**src/rtl/hr_nic_pkg.sv**
```systemverilog
// Shared flit layout and widths for the hierarchical-ring network interface.
// Flit: [15] valid, [14:11] destination node, [10:0] payload.
package hr_nic_pkg;
  localparam int CONTROL_W     = 16;
  localparam int VALID_F       = 15;
  localparam int DEST_HI       = 14;
  localparam int DEST_LO       = 11;
  localparam int DEST_W        = DEST_HI - DEST_LO + 1;
  localparam int HR_DROP_CNT_W = 8;
endpackage

```
**src/rtl/hr_fifo.sv**
```systemverilog
// Single-push/single-pop FIFO with registered count; head is the oldest entry.
module hr_fifo #(
  parameter int WIDTH = 16,
  parameter int DEPTH = 4
) (
  input  logic             clk,
  input  logic             rst,
  input  logic             push,
  input  logic [WIDTH-1:0] push_data,
  input  logic             pop,
  output logic             full,
  output logic             empty,
  output logic [WIDTH-1:0] head
);
  localparam int PW = $clog2(DEPTH);
  localparam int CW = PW + 1;
  localparam logic [CW-1:0] CAP = CW'(DEPTH);

  logic [WIDTH-1:0] mem_r [DEPTH];
  logic [PW-1:0]    wr_ptr_r, rd_ptr_r;
  logic [CW-1:0]    count_r;
  logic             do_push_s, do_pop_s;

  assign full      = (count_r == CAP);
  assign empty     = (count_r == CW'(0));
  assign head      = mem_r[rd_ptr_r];
  assign do_push_s = push & ~full;
  assign do_pop_s  = pop & ~empty;

  // Pointer and occupancy update
  always_ff @(posedge clk) begin
    if (rst) begin
      wr_ptr_r <= PW'(0);
      rd_ptr_r <= PW'(0);
      count_r  <= CW'(0);
    end else begin
      if (do_push_s) wr_ptr_r <= wr_ptr_r + PW'(1);
      if (do_pop_s)  rd_ptr_r <= rd_ptr_r + PW'(1);
      count_r <= count_r + CW'(do_push_s) - CW'(do_pop_s);
    end
  end

  // Storage array (contents are don't-care while empty)
  always_ff @(posedge clk) begin
    if (do_push_s) mem_r[wr_ptr_r] <= push_data;
  end
endmodule

```
**src/rtl/hr_nic.sv**
```systemverilog
// Local-side NIC for one hierarchical-ring node: per-ring injection FIFOs held until
// the node acks, and a shared dual-write ejection FIFO with drop/misroute reporting.
module hr_nic
  import hr_nic_pkg::*;
#(
  parameter logic [DEST_W-1:0] addr = 4'b0010,
  parameter int INJ_DEPTH = 4,
  parameter int EJ_DEPTH  = 8
) (
  input  logic                     clk,
  input  logic                     rst,
  input  logic [CONTROL_W-1:0]     inj_flit_i,
  input  logic                     inj_valid_i,
  input  logic                     inj_ring_i,
  output logic                     inj_ready_o,
  output logic [CONTROL_W-1:0]     ring0_inj_o,
  output logic [CONTROL_W-1:0]     ring1_inj_o,
  input  logic                     ring0_ack_i,
  input  logic                     ring1_ack_i,
  input  logic [CONTROL_W-1:0]     ring0_ej_i,
  input  logic [CONTROL_W-1:0]     ring1_ej_i,
  output logic [CONTROL_W-1:0]     ej_flit_o,
  output logic                     ej_valid_o,
  input  logic                     ej_ready_i,
  output logic                     ej_drop_o,
  output logic                     ej_misroute_o,
  output logic [HR_DROP_CNT_W-1:0] ej_drop_cnt_o
);
  localparam int EJ_PW = $clog2(EJ_DEPTH);
  localparam int EJ_CW = EJ_PW + 1;
  localparam logic [EJ_CW-1:0] EJ_CAP = EJ_CW'(EJ_DEPTH);

  logic                 full0_s, full1_s, empty0_s, empty1_s;
  logic [CONTROL_W-1:0] head0_s, head1_s, inj_data_s;

  assign inj_data_s  = inj_flit_i | (CONTROL_W'(1) << VALID_F);
  assign inj_ready_o = inj_ring_i ? ~full1_s : ~full0_s;
  // Outputs depend only on FIFO state: the node's ack is combinational on them.
  assign ring0_inj_o = empty0_s ? CONTROL_W'(0) : head0_s;
  assign ring1_inj_o = empty1_s ? CONTROL_W'(0) : head1_s;

  hr_fifo #(.WIDTH(CONTROL_W), .DEPTH(INJ_DEPTH)) u_inj0 (
    .clk(clk), .rst(rst),
    .push(inj_valid_i & ~inj_ring_i), .push_data(inj_data_s), .pop(ring0_ack_i),
    .full(full0_s), .empty(empty0_s), .head(head0_s)
  );

  hr_fifo #(.WIDTH(CONTROL_W), .DEPTH(INJ_DEPTH)) u_inj1 (
    .clk(clk), .rst(rst),
    .push(inj_valid_i & inj_ring_i), .push_data(inj_data_s), .pop(ring1_ack_i),
    .full(full1_s), .empty(empty1_s), .head(head1_s)
  );

  logic [CONTROL_W-1:0]     ej_mem_r [EJ_DEPTH];
  logic [EJ_PW-1:0]         ej_wr_r, ej_rd_r, ej_wr1_s;
  logic [EJ_CW-1:0]         ej_cnt_r, ej_free_s;
  logic                     v0_s, v1_s, st0_s, st1_s, drop0_s, drop1_s, pop_s, mis_s;
  logic [HR_DROP_CNT_W:0]   drop_sum_s;
  logic                     drop_r, mis_r;
  logic [HR_DROP_CNT_W-1:0] drop_cnt_r;

  // Ejection admission: ring0 has priority on the last free slot
  always_comb begin
    v0_s      = ring0_ej_i[VALID_F];
    v1_s      = ring1_ej_i[VALID_F];
    ej_free_s = EJ_CAP - ej_cnt_r;
    st0_s     = v0_s && (ej_free_s != EJ_CW'(0));
    if (v0_s) begin
      st1_s = v1_s && (ej_free_s >= EJ_CW'(2));
    end else begin
      st1_s = v1_s && (ej_free_s != EJ_CW'(0));
    end
    drop0_s    = v0_s & ~st0_s;
    drop1_s    = v1_s & ~st1_s;
    ej_wr1_s   = st0_s ? ej_wr_r + EJ_PW'(1) : ej_wr_r;
    pop_s      = ej_ready_i && (ej_cnt_r != EJ_CW'(0));
    drop_sum_s = {1'b0, drop_cnt_r} + (HR_DROP_CNT_W+1)'(drop0_s) + (HR_DROP_CNT_W+1)'(drop1_s);
    mis_s      = (v0_s && (ring0_ej_i[DEST_HI:DEST_LO] != addr)) ||
                 (v1_s && (ring1_ej_i[DEST_HI:DEST_LO] != addr));
  end

  // Ejection pointers, occupancy and sticky status
  always_ff @(posedge clk) begin
    if (rst) begin
      ej_wr_r    <= EJ_PW'(0);
      ej_rd_r    <= EJ_PW'(0);
      ej_cnt_r   <= EJ_CW'(0);
      drop_r     <= 1'b0;
      mis_r      <= 1'b0;
      drop_cnt_r <= HR_DROP_CNT_W'(0);
    end else begin
      ej_wr_r  <= ej_wr_r + EJ_PW'(st0_s) + EJ_PW'(st1_s);
      if (pop_s) ej_rd_r <= ej_rd_r + EJ_PW'(1);
      ej_cnt_r <= ej_cnt_r + EJ_CW'(st0_s) + EJ_CW'(st1_s) - EJ_CW'(pop_s);
      if (drop0_s | drop1_s) drop_r <= 1'b1;
      if (mis_s) mis_r <= 1'b1;
      drop_cnt_r <= drop_sum_s[HR_DROP_CNT_W] ? {HR_DROP_CNT_W{1'b1}}
                                              : drop_sum_s[HR_DROP_CNT_W-1:0];
    end
  end

  // Ejection storage
  always_ff @(posedge clk) begin
    if (st0_s) ej_mem_r[ej_wr_r]  <= ring0_ej_i;
    if (st1_s) ej_mem_r[ej_wr1_s] <= ring1_ej_i;
  end

  assign ej_valid_o    = (ej_cnt_r != EJ_CW'(0));
  assign ej_flit_o     = ej_valid_o ? ej_mem_r[ej_rd_r] : CONTROL_W'(0);
  assign ej_drop_o     = drop_r;
  assign ej_misroute_o = mis_r;
  assign ej_drop_cnt_o = drop_cnt_r;
endmodule
```
**config.mk**
```make
export PLATFORM = ihp-sg13g2
export DESIGN_NAME = hr_nic
export DESIGN_NICKNAME = d
export VERILOG_FILES = /design/src/rtl/hr_nic_pkg.sv /design/src/rtl/hr_fifo.sv /design/src/rtl/hr_nic.sv
export SDC_FILE = /design/constraint.sdc
export NUM_CORES = 1
export LEC_CHECK = 0
export ABC_CLOCK_PERIOD_IN_PS = 1400
export BUFFER_PORTS_ARGS = -buffer_cell sg13g2_buf_2
export CAP_MARGIN = 25
export CORE_MARGIN = 30
export CORE_UTILIZATION = 35
export DETAILED_ROUTE_END_ITERATION = 7
export PLACE_DENSITY = 0.5
export SLEW_MARGIN = 10
export SYNTH_ARGS = -nofsm -noshare
export SYNTH_HDL_FRONTEND = slang
export SYNTH_HIERARCHICAL = 1
export SYNTH_SLANG_ARGS = --single-unit
```
**constraint.sdc**
```tcl
create_clock -name clk -period 1.4 [get_ports clk]
set_input_delay 0.21 -clock clk [delete_from_list [all_inputs] [get_ports clk]]
set_output_delay 0.21 -clock clk [all_outputs]
set_load 0.01 [all_outputs]
```
# ---- Yosys cells after proc, flatten, opt, wreduce, memory -nomap -nowiden
# Memories as Yosys holds them, arrays and structs flattened. A register that Yosys moved wholly into a read port is not among the register bits.
# Index checks and enable logic that the tools add are counted.
dict set report op_classes {
  bitwise_logic 16
  reduce_logical 11
  addsub 18
  mux 21
  n_eq_ne 4
  order_cmp 1
}
# cell count
set ops {}
lappend ops {{$mux 16} 3}
lappend ops {{$add 3x1->3} 4}
lappend ops {{$mux 1} 10}
lappend ops {{$add 8x1->9} 1}
lappend ops {{$add 9x1->9} 1}
lappend ops {{$mux 3} 3}
lappend ops {{$add 2x1->2 const B} 4}
lappend ops {{$add 4x1->4} 2}
lappend ops {{$and 1x1->1} 8}
lappend ops {{$mux 2} 4}
lappend ops {{$mux 8} 1}
lappend ops {{$ne 4x2->1 const B} 2}
lappend ops {{$reduce_bool 4->1} 2}
lappend ops {{$not 1->1} 7}
lappend ops {{$add 3x1->3 const B} 2}
lappend ops {{$eq 3x3->1 const B} 2}
lappend ops {{$logic_and 1x1->1} 6}
lappend ops {{$logic_not 3->1} 2}
lappend ops {{$sub 3x1->3} 2}
lappend ops {{$ge 4x2->1 const B} 1}
lappend ops {{$sub 4x1->4} 1}
lappend ops {{$sub 4x4->4 const A} 1}
lappend ops {{$logic_or 1x1->1} 1}
lappend ops {{$or 1x1->1} 1}
dict set report totals {
  ramBits 248
  output_inout_bits 60
  in_bits 55
  n_memories 3
  reg_bits 34
}
# name words width read_ports rd_ports_with_merged_regs wr line_no
set memory_table {}
lappend memory_table {ej_mem_r 8 16 1 1 2 hr_nic.sv:54} ;# logic [CONTROL_W-1:0] ej_mem_r [EJ_DEPTH];
lappend memory_table {u_inj0.mem_r 4 15 1 1 1 hr_fifo.sv:19} ;# logic [WIDTH-1:0] mem_r [DEPTH];
lappend memory_table {u_inj1.mem_r 4 15 1 1 1 hr_fifo.sv:19}

# ---- Logic depth before layout (Yosys ltp)
# Gate-level depths: netlist of run 1.
dict set report logic_depth {
  depth_word 8
  mapped_depth 10
  mapped_depth_nobuf 5
}

# ---- Hierarchy
# The synthesis of run 1 kept the hierarchy.
# mod cells_per_inst n_inst seq_area_each_um2 area_per_inst_um2
set by_module_without_submodules {}
lappend by_module_without_submodules {hr_nic 946 1 7397.3 16136.0}
lappend by_module_without_submodules {hr_fifo 211 2 3576.2 6023.8}

# ---- Least setup slack after synthesis of run 1
# OpenSTA, ideal clock, no wires.
dict set report synth_timing {
  path_kind {register to register}
  startpoint {register ej_cnt_r[0]}
  endpoint {memory ej_mem_r[6][10]}
  setup_ns 0.126
  stages_incl_launch_ff 11
  arrival_time_ns 1.136
  setup_slack_ns 0.138
  path_buffers 5
  cell_sequence {dfrbpq_1 buf_16 nor3_2 buf_8 a21oi_2 and3_2 buf_4 or2_1 buf_8 buf_16 o21ai_1}
}
# item line_no
set synth_rtl {}
lappend synth_rtl {{start: declaration} hr_nic.sv:56} ;# logic [EJ_CW-1:0] ej_cnt_r, ej_free_s;
lappend synth_rtl {{start signal: assignment} hr_nic.sv:94} ;# ej_cnt_r <= ej_cnt_r + EJ_CW'(st0_s) + EJ_CW'(st1_s) - EJ_CW'(pop_s);
lappend synth_rtl {{end: declaration} hr_nic.sv:54}

==> results of run 1 <==
-- kinds of logic (layout without fill, tap and decap cells) --
kind of cell / after synthesis / in the layout / share of synthesized area
flip-flops: 297 / 297 / 0.516
multiplexers: 225 / 225 / 0.192
buffers and inverters: 232 / 486 / 0.0802
XOR/XNOR: 15 / 15 / 0.00773
AND/OR/NAND/NOR: 324 / 324 / 0.106
AO/OA/AOI/OAI: 272 / 272 / 0.0971
other: 3 / 305 / 0.000773
-- flip-flops by register name (all words and copies together) (netlist names), 3 cells and up, named ones only --
register / flops
ej_cnt_r: 4
ej_drop_cnt_o: 8
ej_mem_r: 128
ej_rd_r: 3
ej_wr_r: 3
u_inj0/count_r: 3
u_inj0/mem_r: 64
u_inj1/count_r: 3
u_inj1/mem_r: 64
-- cells in the final DEF, fill, tap and decap left out, types with 9 or more instances in the layout --
master and count:
nor2_1 35, nand4_1 10, a21o_1 17, a221oi_1 10
dfrbpq_2 10, xnor2_1 10, buf_2 151, mux2_2 24
inv_1 83, nand2_2 9, mux2_1 137, buf_8 55
a21oi_1 22, tiehi 305, nand3_1 72, buf_1 115
nand2_1 31, o21ai_1 123, nor2b_2 14, a21oi_2 18
a22oi_1 81, nor2b_1 37, mux4_1 64, dfrbpq_1 287
nor3_2 9, nand2b_1 31, buf_4 19, buf_16 62
nor3_1 23, and2_1 14
-- layout make-up --
type	count	area [sq um]
fill	4681	44900
tie	305	2210
sequential	297	14600
timing repair buffer	352	4320
clock buffer	50	2270
inverter	83	457
multi-input combinational	836	11600
clock inverter	1	5.44
-- where the power goes --
| part | total [mW] | switching (mW) | internal [mW] |
|---|---|---|---|
| logic | 5.44 | 2.37 | 3.07 |
| clock network | 7.88 | 2.68 | 5.20 |
| registers | 15.6 | 0.890 | 14.7 |
| total | 28.9 | 5.95 | 23.0 |
-- worst reg2reg max path, delay by kind of cell, from the launching register on --
kind	cells	stage delay, ps
compound gates	3	280
flops	1	200
buf+inv	4	430
simple gates	2	270
-- worst paths after layout --
kind / to / slack [ps]
setup / recovery: ej_flit_o[9] / 20
hold / removal: u_inj1/rd_ptr_r[0] / 120
setup reg to reg: ej_mem_r[0][10] / 80
hold reg to reg: ej_mem_r[1][15] / 280
-- stage by stage --
step / setup slack (ps) / area (sq um) / util
2_1_floorplan: 138 / 30400 / -
3_3_place_gp: -43.1 / 32200 / 0.401
3_5_place_dp: -32.0 / 32200 / 0.401
4_1_cts: -80.3 / 34900 / 0.435
5_1_grt: -127 / 35400 / 0.441
6_report: 23.0 / 35400 / 0.441
-- timing repair --
item,4_1_cts,5_1_grt
setup buffers,5,28
endpoints found under the setup margin,47,141
pin swaps,7,8
gates resized for setup,58,46
-- routing by layer --
| layer | vias up | share of wire | routed length (um) |
|---|---|---|---|
| Metal4 | 2 | 0.015 | 915 |
| Metal2 | 5201 | 0.55 | 33100 |
| Metal3 | 144 | 0.44 | 26500 |
| Metal5 | - | 0.00038 | 23 |
| Metal1 | 5983 | - | - |
==> reports/results.ini, run 1 <==
[status]
status=finished clean

[worst_setup_path]
worstPathRequired_ps=1190
crit_chain=buf_16, buf_16, buf_16, mux4_1, nand2_2, a21oi_2, buf_2
critPathSlowestCell=mux4_1
crit_cells=7
reg2reg_from=ej_cnt_r[2]
max_stage_delay_ps=210
path_max_fanout=7
critPathKind=reg2out
crit_path_frequent_cell=buf_16
cp_num_buf_inv=4
cp.arrival_ps=1170
cp-start-kind=flip-flop
reg2reg_depth=9
end_kind=output pin
cp_top_family=buffers and inverters

[synth]
ys_top_cells_by_count=dfrbpq_1 (297), mux2_1 (137), o21ai_1 (123)
synth_top_flop_cell=dfrbpq_1
synth.distinct_cells=40
synthCells=1368
yosys-top-cells-area=dfrbpq_1 (52%), mux2_1 (8.8%), mux4_1 (8.7%), o21ai_1 (4.0%), a22oi_1 (3.1%)
synth_largest_area_cell=dfrbpq_1
ys_seq_elements=297
yosysTopAreaCellShare=0.516
yosysSeqAreaShare=0.516
synth.most_common_cell=dfrbpq_1
syn_area_per_cell_sq_um=20.6
synth-warning-count=5
netlist_area_sq_mm=0.0282

[global_routing]
use_metal3=0.105
grt_pass1_wl_mm=89.1
grt-busiest-layer=Metal2
antenna_found_initial=0
grt_pass1_vias=11900
use_metal2=0.161
grt_use_total=0.0653
gr-usage-metal4=0.000216
gr-total-overflow=0
grt_start_max_net_pins=9

[clocking]
cts_tree=done
cts_buffers=47
clk_latency_ps=270
hold_buffers=0
clkSinkCount=297
htreeDepth=3
clkTransAtPathRegs_ps=30
clockRootBuffer=buf_16
cts_buffer_depth=3

[die]
coreArea_sq_mm=0.0803
die_area_sq_mm=0.118
die_h_um=344
die_w_um=344
ios=115
tap_cells=0
start_util=0.351
row_count=75

[timing]
fmax_mhz=726
drv_fanout=0
holdWs_ps=118
hold_viol_final=0
tightest_slew_ps=345
setup_viol=0
post-route-period-util=0.984
grt_setup_unrepaired=yes
period_minus_slack_ps=1380
slew_headroom=0.862
drv_slew=0
setup_tns_ps=0
clock_skew_ps=5.04

[route]
vias=11300
wl_mm=60.5
drt_drc_violations_left=0
drt-vias-per-instance=5.89
drt-wirelength-per-cell_um=31.4
drtIter0Drc=625
dr.pass1.iters=4
antenna_left=0

[hold_path]
min_path_type=in2reg
worstHoldStart=rst
min_path_cells=2

[placement]
place_inst=1840
portBuffers=113
gp_congestion=0.487
place_hpwl_mm=45.9

[power]
ir_drop_v=0.0115
p_per_area_mw_per_mm2=818
finalPower_mw=28.9
power.leakage_nw=3060

[job]
maxCapViolCount=0

[final_layout]
antenna_cells=0
instances_no_fill=1924
final_layout_size_suffix_gt1_frac=0.200
fin_nets=1977
syn_to_final_growth_pct=25.6

Note: power is estimated with default switching activity, not from simulation.
==> run 2: changes to the inputs <==
Settings changed: CAP_MARGIN 25 to 20, CTS_BUF_LIST from default to sg13g2_buf_16, HOLD_SLACK_MARGIN from default to 0.08.
==> run 2 against run 1 <==
Clock skew barely moved; clock power about the same; wire length hardly changed; global-route usage did not move; core utilization is essentially flat; power is essentially flat; final cell count about the same; sequential power hardly changed.
==> reports/results.ini, run 2 (same netlist as run 1, synthesis figures left out) <==
[global_routing]
antenna_found_initial=0  ; unchanged
grt_use_total=0.0653  ; unchanged
gr-total-overflow=0  ; unchanged
grt_pass1_vias=11900  ; +0.076%
grt_pass1_wl_mm=89.1  ; unchanged
grt_start_max_net_pins=9  ; unchanged

[final_layout]
top_register=ej_mem_r
final_layout_size_suffix_gt1_frac=0.199  ; about the same
layout_common_cells=tiehi (305), dfrbpq_1 (287), buf_2 (151)
final_common_cell=tiehi
antenna_cells=0  ; unchanged
fin_nets=1978  ; +0.051%
instances_no_fill=1925  ; +0.052%
largest_registers=ej_mem_r (128), u_inj0/mem_r (64), u_inj1/mem_r (64)
largest_reg_flops=128  ; unchanged
syn_to_final_growth_pct=25.6  ; about the same

[hold_path]
min_path_type=in2reg

[route]
wirelength_metal2_mm=32.9  ; -0.60%
drt-vias-per-instance=5.89  ; about the same
drtIter0Drc=630  ; +0.80%
drt-wirelength-per-cell_um=31.4  ; about the same
dr_wl_metal3_mm=26.5  ; about the same
drt_drc_violations_left=0  ; unchanged
antenna_left=0  ; unchanged
dr.pass1.iters=4  ; unchanged
wl_metal4_mm=1.15  ; +25%
vias=11300  ; +0.097%
wl_mm=60.5  ; about the same
top_layer_used=Metal4

[power]
p_per_area_mw_per_mm2=817  ; about the same
ir_drop_v=0.0115  ; +0.38%
power.leakage_nw=3060  ; about the same

[die]
die_w_um=344  ; unchanged
start_util=0.351  ; unchanged
die_h_um=344  ; unchanged
tap_cells=0  ; unchanged
die_area_sq_mm=0.118  ; unchanged
ios=115  ; unchanged
row_count=75  ; unchanged
coreArea_sq_mm=0.0803  ; unchanged

[placement]
place_hpwl_mm=45.9  ; unchanged
place_inst=1840  ; unchanged
gp_congestion=0.487  ; unchanged
portBuffers=113  ; unchanged

[clocking]
clkTransAtPathRegs_ps=30  ; about the same
cts_buffer_depth=3  ; unchanged
clk_latency_ps=270  ; about the same
clkSinkCount=297  ; unchanged
htreeDepth=3  ; unchanged
cts_buffers=47  ; unchanged
clockRootBuffer=buf_16
cts_tree=done

[timing]
tightest_slew_ps=337  ; -8.39 ps
setup_viol=0  ; unchanged
drv_fanout=0  ; unchanged
clock_skew_ps=4.91  ; -0.132 ps
period_minus_slack_ps=1380  ; -0.304 ps
fmax_mhz=726  ; about the same
post-route-period-util=0.983  ; about the same
grt_setup_unrepaired=yes
slew_headroom=0.866  ; +0.00335
hold_viol_final=0  ; unchanged
drv_slew=0  ; unchanged
setup_tns_ps=0  ; unchanged

[worst_setup_path]
end_kind=output pin
ff2ff_setup_slack_ps=60  ; -20 ps
path_max_fanout=7  ; unchanged
worstPathRequired_ps=1190  ; about the same
cp.arrival_ps=1170  ; about the same
cp-start-kind=flip-flop
critPathKind=reg2out

[status]
status=finished clean

[job]
maxCapViolCount=0  ; unchanged

[run 2: changes by cell type in the layout (fill, tap and decap cells not counted)]
cell and delta:
dlygate4sd3_1 +1
[run 2: path summary, 6_finish.rpt]
path	depth (start not counted)	from	to
worst max-delay path	7	flip-flop	ej_flit_o[9]
worst min-delay path	3	ring1_ej_i[9]	ej_mem_r[5][9]
worst max register to register	8	ej_cnt_r[3]	ej_mem_r[0][13]
worst min register to register	1	ej_mem_r[1][15]	ej_mem_r[1][15]
[run 2: cell type report]
class                           instances  area, sq um
Inverter                               83          457
Sequential cell                       297        14600
Clock inverter                          1         5.44
Timing Repair Buffer                  353         4340
Tie cell                              305         2210
Multi-Input combinational cell        836        11600
Fill cell                            4679        44900
Clock buffer                           50         2270
[run 2: critical path: stages, from the launching register on]
cell	delay (ps)
dfrbpq_2	190
buf_16	90
buf_16	80
buf_16	80
mux4_1	210
nand2_2	70
a21oi_2	80
buf_2	100
[run 2: timing repair]
action	4_1_cts	5_1_grt
hold buffers	1	0
resized for setup	58	46
cloned	0	0
hold endpoints to repair	5	0
pin swaps	7	8
setup endpoints to repair	47	141
setup buffers	5	28
[run 2: report_power, final]
group	total (mW)	internal (mW)	switching, mW
logic	5.45	3.07	2.38
clock network	7.89	5.20	2.69
registers	15.6	14.7	0.889
[run 2: per-layer routing]
| metal | global-route usage | vias up |
|---|---|---|
| Metal4 | 0.000216 | 0 |
| Metal2 | 0.161 | 5195 |
| Metal3 | 0.105 | 160 |
| Metal5 | 0.000551 | - |
| Metal1 | - | 5986 |
[run 2: metrics by stage]
stage / cell area [sq um] / total power [mW] / util / setup WS (ps) / hold slack, ps
2_1_floorplan: 30400 / 18.8 / - / 138 / 259
3_3_place_gp: 32200 / 20.5 / 0.401 / -43.1 / 272
3_5_place_dp: 32200 / 20.6 / 0.401 / -32.0 / 276
4_1_cts: 34900 / 28.8 / 0.435 / -80.3 / 123
5_1_grt: 35400 / 30.0 / 0.441 / -127 / 148
6_report: 35400 / 28.9 / 0.441 / 23.3 / 186
